### config.mk
export PLATFORM = asap7
export DESIGN_NAME = bit_deposit_unit_flat
export DESIGN_NICKNAME = d
export VERILOG_FILES = /design/src/rtl/bit_deposit_unit_pkg.sv /design/src/rtl/bit_deposit_unit_if.sv /design/src/rtl/bit_deposit_unit.sv /design/src/flat_wrapper.sv
export SDC_FILE = /design/constraint.sdc
export NUM_CORES = 1
export LEC_CHECK = 0
export ABC_CLOCK_PERIOD_IN_PS = 230
export BUFFER_PORTS_ARGS = -buffer_cell BUFx2_ASAP7_75t_R
export CORE_ASPECT_RATIO = 0.75
export CORE_MARGIN = 0.5
export CORE_UTILIZATION = 58
export CORNER = BC
export CTS_CLUSTER_DIAMETER = 25
export DETAILED_ROUTE_END_ITERATION = 10
export PLACE_DENSITY_LB_ADDON = 0.25
export SETUP_SLACK_MARGIN = 50.0
export SKIP_LAST_GASP = 1
export SLEW_MARGIN = 20
export SYNTH_ARGS = -nofsm -noshare
export SYNTH_HDL_FRONTEND = slang
export SYNTH_SLANG_ARGS = --single-unit
### constraint.sdc
# times in ps, capacitances in fF
create_clock -name clk -period 230 [get_ports clk]
set_clock_uncertainty 20 [all_clocks]
set_input_delay 11.5 -clock clk [delete_from_list [all_inputs] [get_ports clk]]
set_output_delay 11.5 -clock clk [all_outputs]
set_load 2 [all_outputs]
### src/rtl/bit_deposit_unit_pkg.sv
`default_nettype none
// ============================================================================
// bit_deposit_unit_pkg -- shared encodings and defaults for the deposit unit
// Revision: 1.0
// ============================================================================
package bit_deposit_unit_pkg;

   localparam int DEFAULT_WIDTH = 32;
   localparam int DEFAULT_IDXW  = 6;

   typedef enum logic [1:0] {
      S_IDLE = 2'd0,
      S_RUN  = 2'd1,
      S_DONE = 2'd2
   } state_t;

endpackage
`default_nettype wire

### src/rtl/bit_deposit_unit_if.sv
`default_nettype none
// ============================================================================
// bit_deposit_unit_if -- start/busy/done coprocessor bus for the deposit unit
// Revision: 1.0
// ============================================================================
interface bit_deposit_unit_if
   import bit_deposit_unit_pkg::*;
#(
   parameter int WIDTH = DEFAULT_WIDTH
);
   logic             start;
   logic [WIDTH-1:0] src;
   logic [WIDTH-1:0] mask;
   logic             busy;
   logic             done;
   logic [WIDTH-1:0] result;

   modport master (
      output start, src, mask,
      input  busy, done, result
   );

   modport slave (
      input  start, src, mask,
      output busy, done, result
   );
endinterface
`default_nettype wire

### src/rtl/bit_deposit_unit.sv
`default_nettype none
// ============================================================================
// bit_deposit_unit -- multi-cycle bit scatter: src LSBs placed at mask 1-bits
// Revision: 1.0
// ============================================================================
module bit_deposit_unit
   import bit_deposit_unit_pkg::*;
#(
   parameter int WIDTH = DEFAULT_WIDTH,
   parameter int IDXW  = DEFAULT_IDXW
) (
   input  wire logic            clk,
   input  wire logic            reset,
   bit_deposit_unit_if.slave    bus
);

   state_t           state;
   logic [WIDTH-1:0] src_q;
   logic [WIDTH-1:0] mask_q;
   logic [WIDTH-1:0] acc;
   logic [IDXW-1:0]  idx;
   logic             busy_q;
   logic             done_q;
   logic [WIDTH-1:0] result_q;

   assign bus.busy   = busy_q;
   assign bus.done   = done_q;
   assign bus.result = result_q;

   always_ff @(posedge clk) begin
      if (reset) begin
         state    <= S_IDLE;
         busy_q   <= 1'b0;
         done_q   <= 1'b0;
         result_q <= '0;
         src_q    <= '0;
         mask_q   <= '0;
         acc      <= '0;
         idx      <= '0;
      end else begin
         case (state)
            // DONE accepts a new start exactly like IDLE, so back-to-back works
            S_IDLE, S_DONE: begin
               done_q <= 1'b0;
               if (bus.start) begin
                  state  <= S_RUN;
                  busy_q <= 1'b1;
                  src_q  <= bus.src;
                  mask_q <= bus.mask;
                  acc    <= '0;
                  idx    <= '0;
               end else begin
                  state  <= S_IDLE;
                  busy_q <= 1'b0;
               end
            end

            S_RUN: begin
               if (mask_q == '0) begin
                  state    <= S_DONE;
                  busy_q   <= 1'b0;
                  done_q   <= 1'b1;
                  result_q <= acc;
               end else begin
                  // acc starts cleared and each idx is visited once, so OR acts as a bit write
                  if (mask_q[0]) begin
                     acc   <= acc | (WIDTH'(src_q[0]) << idx);
                     src_q <= src_q >> 1;
                  end
                  mask_q <= mask_q >> 1;
                  idx    <= idx + IDXW'(1);
               end
            end

            default: begin
               state  <= S_IDLE;
               busy_q <= 1'b0;
               done_q <= 1'b0;
            end
         endcase
      end
   end

endmodule
`default_nettype wire

### src/flat_wrapper.sv
// flat-port wrapper written by rule: the top's interface ports become plain ports
module bit_deposit_unit_flat import bit_deposit_unit_pkg::*;
#(
   parameter int WIDTH = DEFAULT_WIDTH,
   parameter int IDXW  = DEFAULT_IDXW
)
  (clk, reset, bus_start, bus_src, bus_mask, bus_busy, bus_done, bus_result);
  bit_deposit_unit_if #(.WIDTH(WIDTH)) bus_i ();
  input  wire logic clk;
  input  wire logic reset;
  input wire logic [$bits(bus_i.start)-1:0] bus_start;
  input wire logic [$bits(bus_i.src)-1:0] bus_src;
  input wire logic [$bits(bus_i.mask)-1:0] bus_mask;
  output wire logic [$bits(bus_i.busy)-1:0] bus_busy;
  output wire logic [$bits(bus_i.done)-1:0] bus_done;
  output wire logic [$bits(bus_i.result)-1:0] bus_result;
  assign bus_i.start = bus_start;
  assign bus_i.src = bus_src;
  assign bus_i.mask = bus_mask;
  assign bus_busy = bus_i.busy;
  assign bus_done = bus_i.done;
  assign bus_result = bus_i.result;
  bit_deposit_unit #(.WIDTH(WIDTH), .IDXW(IDXW)) u_core (.clk(clk), .reset(reset), .bus(bus_i));
endmodule
==> out/metrics.csv, run 1 <==
metric,value,unit
avgSynthCellArea,0.142,um^2
drive_gt1_frac,0.581,
synth.most_common_cell,DFFHQNx1,
cts_tree,built,
syn2layout_area_growth,45.6,%
stdcell_area,132,um^2
n_antenna_cell,0,
p_leak,87.2,nW
die_area,183,um^2
cts-root-buf,BUFx4,
ant_nets,0,
min_period,225,ps
cp-startpoint,u_core.mask_q[11],
synth_largest_area_cell,DFFHQNx1,
violations,hold timing,
grtUsageTotal,0.150,
finalHoldViolations,1,
viasPerCell,7.51,
ys.flop_type,DFFHQNx1,
dp_hpwl,1100,um
synth_seq_area_share,0.439,
cp_max_fo,10,
grt_max_degree,43,
slowest_stage,DFFHQNx1,
outcome,"finished, violations left",
crit_path_end_kind,flip-flop,
rows,40,
required,258,ps
design.portCount,101,
cts-htree-levels,4,
synth_area,91.0,um^2
p_per_area,19900,mW/mm^2
placement.io_buffers,100,
fmax,4450,MHz
cts.sinks,137,
crit_path_cell_trace,"AND4x1, NAND2x1, OR4x2, AO21x2, BUFx6f, OAI22x1",
yosysUniqueCellTypes,31,
critPathArrivalTime,253,ps
yosysWarnings,1,
synth.area.top_cells,"DFFHQNx1 (44%), NAND2x1 (11%), OA211x2 (8.3%), AOI211x1 (6.0%), OAI22x1 (5.4%)",
slew_headroom,0.717,
holdWs,-0.350,ps
synthCells,640,
syn_nets,707,
ys_ff_latch,137,
core_area,156,um^2
path_class,reg -> reg,
gr-total-overflow,0,
tns,0,ps
first_global_vias,7180,
clockBufferDepth,2,
dieHeight,11.8,um
drt-pass1-iter-count,4,
synth-async-reset-ratio,0,
setup_viol,0,
holdCritPathClass,in -> reg,
grt_pass1_wl,3510,um
wl,2780,um
drv_slew,0,
synth.top_cells.by_count,"DFFHQNx1 (137), NAND2x1 (113), OA211x2 (65), INVx1 (55), BUFx2 (42)",
start_util,0.584,
route.m3.wl,1440,um
critPathTopFamily,simple AND/OR/NAND/NOR gates,
cts_buffers,17,
worstReg2RegStart,u_core.mask_q[11],
min-delay-start,bus_src[13],
wl_per_cell,2.44,um
nets,1116,
fp.dieW,15.5,um
startpoint_type,flip-flop,
clock_latency,64,ps
m2_length,883,um
critical_path.max_stage_delay,46,ps
critPathBufInv,1,
nFillCells,460,
irDropWorstVdd,7700,uV
place.gp.congestion,0.564,
clkTransAtPathRegs,13,ps
worstMarginPinSlew,90.4,ps
dr_wl_m4,344,um
period_share,0.978,
rsz0062_at_grt,true,
cap_viol_max_count,0,
yosysTopAreaCellShare,0.439,
drt_iter0_drc,209,
drc,0,
placed_area,99.3,um^2
vias,8577,
[worst paths after layout]
path	slack (ps)	to	depth (start not counted)
min	-0.4	u_core.src_q[13]	7
max reg2reg	5	u_core.mask_q[18]	6
max	5	u_core.mask_q[18]	6
min reg2reg	18	u_core.acc[4]	1
[sequential cells by signal, indices dropped and copies added (netlist names)]
name,flops
u_core.bus.done,1
u_core.mask_q,32
u_core.src_q,32
u_core.acc,32
u_core.idx,6
u_core.bus.result,32
u_core.state,2
[layout by cell type (no fill, tap or decap), types with 9 or more instances in the layout]
cell,synthesis,layout
NAND2x1,113,111
AOI211x1,31,31
AOI21x1,21,21
AND2x2,21,19
BUFx10,0,16
OA211x2,65,65
OAI22x1,34,34
OA21x2,37,37
INVx1,55,55
BUFx6f,4,25
BUFx2,42,354
AND4x1,15,15
BUFx3,3,52
AO21x1,11,10
OR4x1,9,9
DFFHQNx1,137,136
[where the power goes]
group,switching (W),internal (W)
Sequential,0.0000349,0.000965
Clock,0.000400,0.000679
Combinational,0.000261,0.000295
Total,0.000697,0.00194
[cells by family (layout without fill, tap and decap cells)]
logic type	Yosys count	in the layout	synth area share
AO/OA/AOI/OAI	211	211	0.296
buffers and inverters	108	530	0.0790
flip-flops	137	137	0.439
AND/OR/NAND/NOR	184	184	0.186
[routing by layer]
layer | part of all wire | track usage
M7 | 0 | 0
M6 | 0 | 0
M5 | 0.042 | 0.0317
M4 | 0.12 | 0.0474
M3 | 0.52 | 0.321
M2 | 0.32 | 0.327
[per-stage QoR]
| stage | setup WS, ps | instances | power [W] | utilization |
|---|---|---|---|---|
| 2_1_floorplan | 18.5 | 640 | 0.00131 | - |
| 3_3_place_gp | 5.62 | 791 | 0.00135 | 0.638 |
| 3_5_place_dp | 1.36 | 791 | 0.00135 | 0.638 |
| 4_1_cts | 16.3 | 1048 | 0.00253 | 0.802 |
| 5_1_grt | 5.09 | 1142 | 0.00267 | 0.851 |
| 6_report | 5.10 | 1142 | 0.00264 | 0.851 |
[timing repair]
action / in CTS / in global routing
gates resized for setup: 48 / 11
pin swaps: 10 / 21
setup buffers: 37 / 15
endpoints found under the setup margin: 136 / 136
gates cloned: 12 / 1
hold buffers: 176 / 78
hold endpoints to repair: 111 / 45
[worst min-delay path, cell delays in order]
cell      delay (ps)
BUFx2             11
BUFx2             13
BUFx2             12
BUFx2             13
NAND2x1            8
OA211x2           17
AOI211x1           8
[layout make-up]
cell class / count / area (um^2) / share of cell area
Clock inverter: 6 / 0.481 / 0.00363
Inverter: 56 / 2.49 / 0.0188
Timing Repair Buffer: 442 / 36.9 / 0.279
Tap cell: 80 / 2.33 / 0.0176
Clock buffer: 26 / 5.50 / 0.0415
Sequential cell: 137 / 40.0 / 0.302
Multi-Input combinational cell: 395 / 44.8 / 0.338
Note: power is estimated with default switching activity, not from simulation.
==> run 2, diff against run 1 <==
==> constraint.sdc (replaced) <==
# times in ps, capacitances in fF
create_clock -name clk -period 230 [get_ports clk]
set_clock_uncertainty 20 [all_clocks]
set_input_delay 46 -clock clk [delete_from_list [all_inputs] [get_ports clk]]
set_output_delay 46 -clock clk [all_outputs]
set_load 2 [all_outputs]
==> run 2 against run 1 <==
Effect of this change: the flow now finishes without violations; wire length fell by 28%; flip-flop and latch count did not move; clock-buffer cell count rose by 3; critical path type unchanged.
==> out/metrics.csv, run 2 (synthesis gave the netlist of run 1 again) <==
metric,value,unit
dr_wl_m4,182,um
rsz0062_at_grt,true,
clock_latency,62,ps
core_area,156,um^2
slew_headroom,0.693,
dieHeight,11.8,um
nFillCells,597,
grt_use_m2,0.298,
fmax,4620,MHz
nets,971,
viasPerCell,7.22,
use_m3,0.275,
die_area,183,um^2
m2_length,731,um
drive_gt1_frac,0.546,
route.m3.wl,1050,um
syn2layout_area_growth,36.5,%
holdWs,3.09,ps
tns,0,ps
critPathBufInv,2,
period_share,0.942,
finalHoldViolations,0,
place.gp.congestion,0.570,
cts_tree,built,
utilization,0.798,
grt_pass1_wl,3140,um
critical_path.max_stage_delay,53,ps
dpl_worst_slack,4.96,ps
fp.dieW,15.5,um
worstMarginPinSlew,98.1,ps
clockBufferDepth,2,
wl_per_cell,2.03,um
path_class,reg -> reg,
design.portCount,101,
p_per_area,19600,mW/mm^2
crit_path_end_kind,flip-flop,
n_antenna_cell,0,
min_period,217,ps
drt_iter0_drc,190,
cts-htree-levels,4,
setup_viol,0,
first_global_vias,6785,
grtUsageTotal,0.132,
final_cell_mix,"BUFx2 (141), DFFHQNx1 (136), BUFx3 (121)",
total_power,0.00243,W
vias,7176,
outcome,completed,
placement.io_buffers,100,
clkTransAtPathRegs,11,ps
wl,2010,um
layout.area.seq,40.0,um^2
critPathArrivalTime,245,ps
rows,40,
cts-root-buf,BUFx4,
dp_hpwl,1140,um
m4_usage,0.0351,
postLayoutSetupSlackWorst,13.3,ps
gr-total-overflow,0,
grt.busiest_layer,M2,
ant_nets,0,
startpoint_type,flip-flop,
multiInputGateArea,46.7,um^2
cp_max_fo,5,
grt_max_degree,36,
holdCritPathClass,in -> reg,
irDropWorstVdd,7890,uV
layout_commonest_cell,BUFx2,
critPathTopFamily,simple AND/OR/NAND/NOR gates,
cts.sinks,137,
drv_slew,0,
slowest_stage,DFFHQNx2,
required,259,ps
drc,0,
crit_path_cell_trace,"BUFx6f, NAND2x2, OA31x2, OR3x1, BUFx3, OR4x1, AOI21x1",
p_leak,86.7,nW
start_util,0.584,
cap_viol_max_count,0,
cts_buffers,17,
drt-pass1-iter-count,4,
run 2: tightest hold or removal path, cell delays in order:
cell and delay (ps):
BUFx2 10, BUFx2 12, NAND2x1 7, OA21x2 14
OAI22x1 6
run 2: path summary, 6_finish.rpt:
| kind | to | cells after the start | slack (ps) | startpoint |
|---|---|---|---|---|
| setup reg to reg | u_core.acc[18] | 7 | 13 | u_core.state[0] |
| setup / recovery | u_core.acc[18] | 7 | 13 | u_core.state[0] |
| hold / removal | u_core.mask_q[21] | 5 | 3 | bus_mask[21] |
| hold reg to reg | u_core.acc[19] | 1 | 18 | u_core.acc[19] |
run 2: final cells by class:
cell class | count | area share
timing repair buffer | 297 | 0.223
tap | 80 | 0.0188
clock buffer | 29 | 0.0411
inverter | 56 | 0.0201
multi-input combinational | 395 | 0.376
sequential | 137 | 0.322
run 2: what timing repair did:
item	4_1_cts	5_1_grt
hold buffers	68	0
hold endpoints to repair	65	0
resized for setup	111	9
pin swaps	84	27
cloned	15	0
setup buffers	51	24
endpoints found under the setup margin	169	169
run 2: power by group:
group          internal [W]  total, W  switching (W)  leakage, nW
combinational      0.000260  0.000497       0.000237         59.6
sequential         0.000966  0.000996      0.0000302         22.4
clock              0.000596  0.000935       0.000340         4.69
run 2: per-layer routing:
metal / vias up / share of wire
M1: 2794 / -
M2: 3802 / 0.36
M3: 497 / 0.52
M4: 83 / 0.090
M5: 0 / 0.023
M6: 0 / 0
M7: - / 0
run 2: metrics by stage:
stage,cells,area (um^2)
after detailed placement,807,101
after floorplan,640,92.3
after global placement,807,101
final,994,124
after global routing,994,124
after CTS,970,122
==> run 3, diff against run 2 <==
--- a/config.mk
+++ b/config.mk
@@ -5,7 +5,7 @@
 export SDC_FILE = /design/constraint.sdc
 export NUM_CORES = 1
 export LEC_CHECK = 0
-export ABC_CLOCK_PERIOD_IN_PS = 230
+export ABC_CLOCK_PERIOD_IN_PS = 201
 export BUFFER_PORTS_ARGS = -buffer_cell BUFx2_ASAP7_75t_R
 export CORE_ASPECT_RATIO = 0.75
 export CORE_MARGIN = 0.5
==> constraint.sdc (replaced) <==
# times in ps, capacitances in fF
create_clock -name clk -period 201 [get_ports clk]
set_clock_uncertainty 20 [all_clocks]
set_input_delay 40.2 -clock clk [delete_from_list [all_inputs] [get_ports clk]]
set_output_delay 40.2 -clock clk [all_outputs]
set_load 2 [all_outputs]
==> run 3 against run 2 <==
Effect of this change: setup slack lost 27 ps; largest power group is now clock; maximum frequency rose by 0.96%; sequential power up 14%; the run now ends with setup timing unresolved; critical path type unchanged.
==> out/metrics.csv, run 3 (synthesis gave the netlist of run 1 again) <==
metric,value,unit
cts-htree-levels,4,
setup_viol,102,
drive_gt1_frac,0.559,
finalHoldViolations,0,
cts_buffers,17,
placed_area,105,um^2
worstReg2RegStart,u_core.mask_q[4],
combPwrFrac,0.205,
postLayoutSetupSlackWorst,-13.6,ps
wl_per_cell,2.15,um
critPathArrivalTime,243,ps
drt_iter0_drc,199,
reg2reg_depth,6,
gr-total-overflow,0,
min-delay-start,bus_src[25],
cts_tree,built,
clockBufferDepth,2,
final_cell_mix,"BUFx2 (175), BUFx3 (145), DFFHQNx1 (137)",
holdCritPathClass,in -> reg,
slew_headroom,0.689,
period_share,1.07,
cp_max_fo,6,
fmax,4660,MHz
clkTransAtPathRegs,14,ps
vias,7693,
first_global_vias,6961,
route.m3.wl,1200,um
drv_slew,0,
path_class,reg -> reg,
outcome,"finished, violations left",
drc,0,
grt_pass1_wl,3250,um
die_area,183,um^2
cts-root-buf,BUFx4,
nets,1034,
cts.sinks,137,
grt_max_degree,32,
rsz0062_at_grt,true,
grtUsageTotal,0.137,
core_area,156,um^2
power_frac_seq,0.387,
dr_wl_m4,235,um
hold_path_end,u_core.src_q[25],
p_int,0.00220,W
placement.io_buffers,100,
clock_latency,65,ps
wl,2270,um
dieHeight,11.8,um
viasPerCell,7.26,
critPathTopFamily,simple AND/OR/NAND/NOR gates,
design.portCount,101,
crit_path_cell_trace,"AND4x1, NAND2x1, OR4x2, AO21x2, BUFx4f, OAI22x1",
syn2layout_area_growth,42.0,%
m2_length,800,um
startpoint_type,flip-flop,
ant_nets,0,
holdWs,2.54,ps
cap_viol_max_count,0,
r2r_slack,-14,ps
min_period,215,ps
holdPathStages,5,
total_power,0.00294,W
p_leak,91.0,nW
p_sw,0.000735,W
p_per_area,22700,mW/mm^2
layout_commonest_cell,BUFx2,
slowest_stage,DFFHQNx1,
violations,setup timing,
dp_hpwl,1190,um
start_util,0.584,
tns,-797,ps
crit_path_end_kind,flip-flop,
n_antenna_cell,0,
rows,40,
fp.dieW,15.5,um
switching_share,0.250,
place.gp.congestion,0.569,
critical_path.max_stage_delay,41,ps
irDropWorstVdd,11100,uV
stdcell_area,129,um^2
drt-pass1-iter-count,4,
critPathBufInv,1,
r2r_end,u_core.mask_q[18],
clockPowerShare,0.407,
worstMarginPinSlew,99.4,ps
required,229,ps
run 3: layout make-up:
class / instances / area (um^2)
multi-input cells: 396 / 46.0
flip-flops and latches: 137 / 39.9
repair buffers: 359 / 32.6
fillers: 578 / 26.5
clock buffers: 29 / 5.67
inverters: 56 / 2.49
well taps: 80 / 2.33
clock inverters: 2 / 0.146
run 3: power by group through the flow:
stage | registers [W] | clock network [W] | logic [W]
6_report | 0.00114 | 0.00120 | 0.000604
5_1_grt | 0.00114 | 0.00123 | 0.000619
2_1_floorplan | 0.00117 | 0 | 0.000326
4_1_cts | 0.00114 | 0.00119 | 0.000558
3_5_place_dp | 0.00117 | 0 | 0.000434
3_3_place_gp | 0.00116 | 0 | 0.000430
run 3: how the worst max path moves through the flow:
| stage | endpoint | depth (start not counted) | start |
|---|---|---|---|
| after CTS | u_core.mask_q[25] | 6 | u_core.mask_q[29] |
| after detailed placement | u_core.bus.result[10] | 6 | u_core.mask_q[26] |
| after floorplan | u_core.bus.result[10] | 7 | u_core.mask_q[0] |
| after global routing | u_core.src_q[11] | 8 | u_core.state[0] |
| final | u_core.mask_q[18] | 6 | u_core.mask_q[4] |
| after global placement | u_core.bus.result[12] | 6 | u_core.mask_q[28] |
run 3: stage by stage:
step / setup WS (ps) / utilization / instances
CTS: -7.65 / 0.807 / 1029
global route: -17.7 / 0.830 / 1059
detailed placement: -11.6 / 0.674 / 850
global placement: -6.98 / 0.674 / 850
finish: -13.6 / 0.830 / 1059
floorplan: -10.5 / - / 640
run 3: per-layer routing:
layer  share of wire  track usage  vias to the layer above
M7                 0            0                        -
M6                 0            0                        0
M5             0.018       0.0292                        0
M4              0.10       0.0381                       78
M3              0.53        0.289                      600
M2              0.35        0.312                     4089
M1                 -            -                     2926
run 3: timing repair:
action                                  4_1_cts  5_1_grt
gates cloned                                 13        7
gates resized for setup                      87       20
endpoints found under the setup margin      171      171
hold buffers                                103        4
pin swaps                                    33       51
hold endpoints to repair                     65        4
setup buffers                                32       19
run 3: tightest hold or removal path: cells and delay by family:
family                 cells  cell delay [ps]
AO/OA/AOI/OAI              2               25
AND/OR/NAND/NOR            1                7
buffers and inverters      2               24
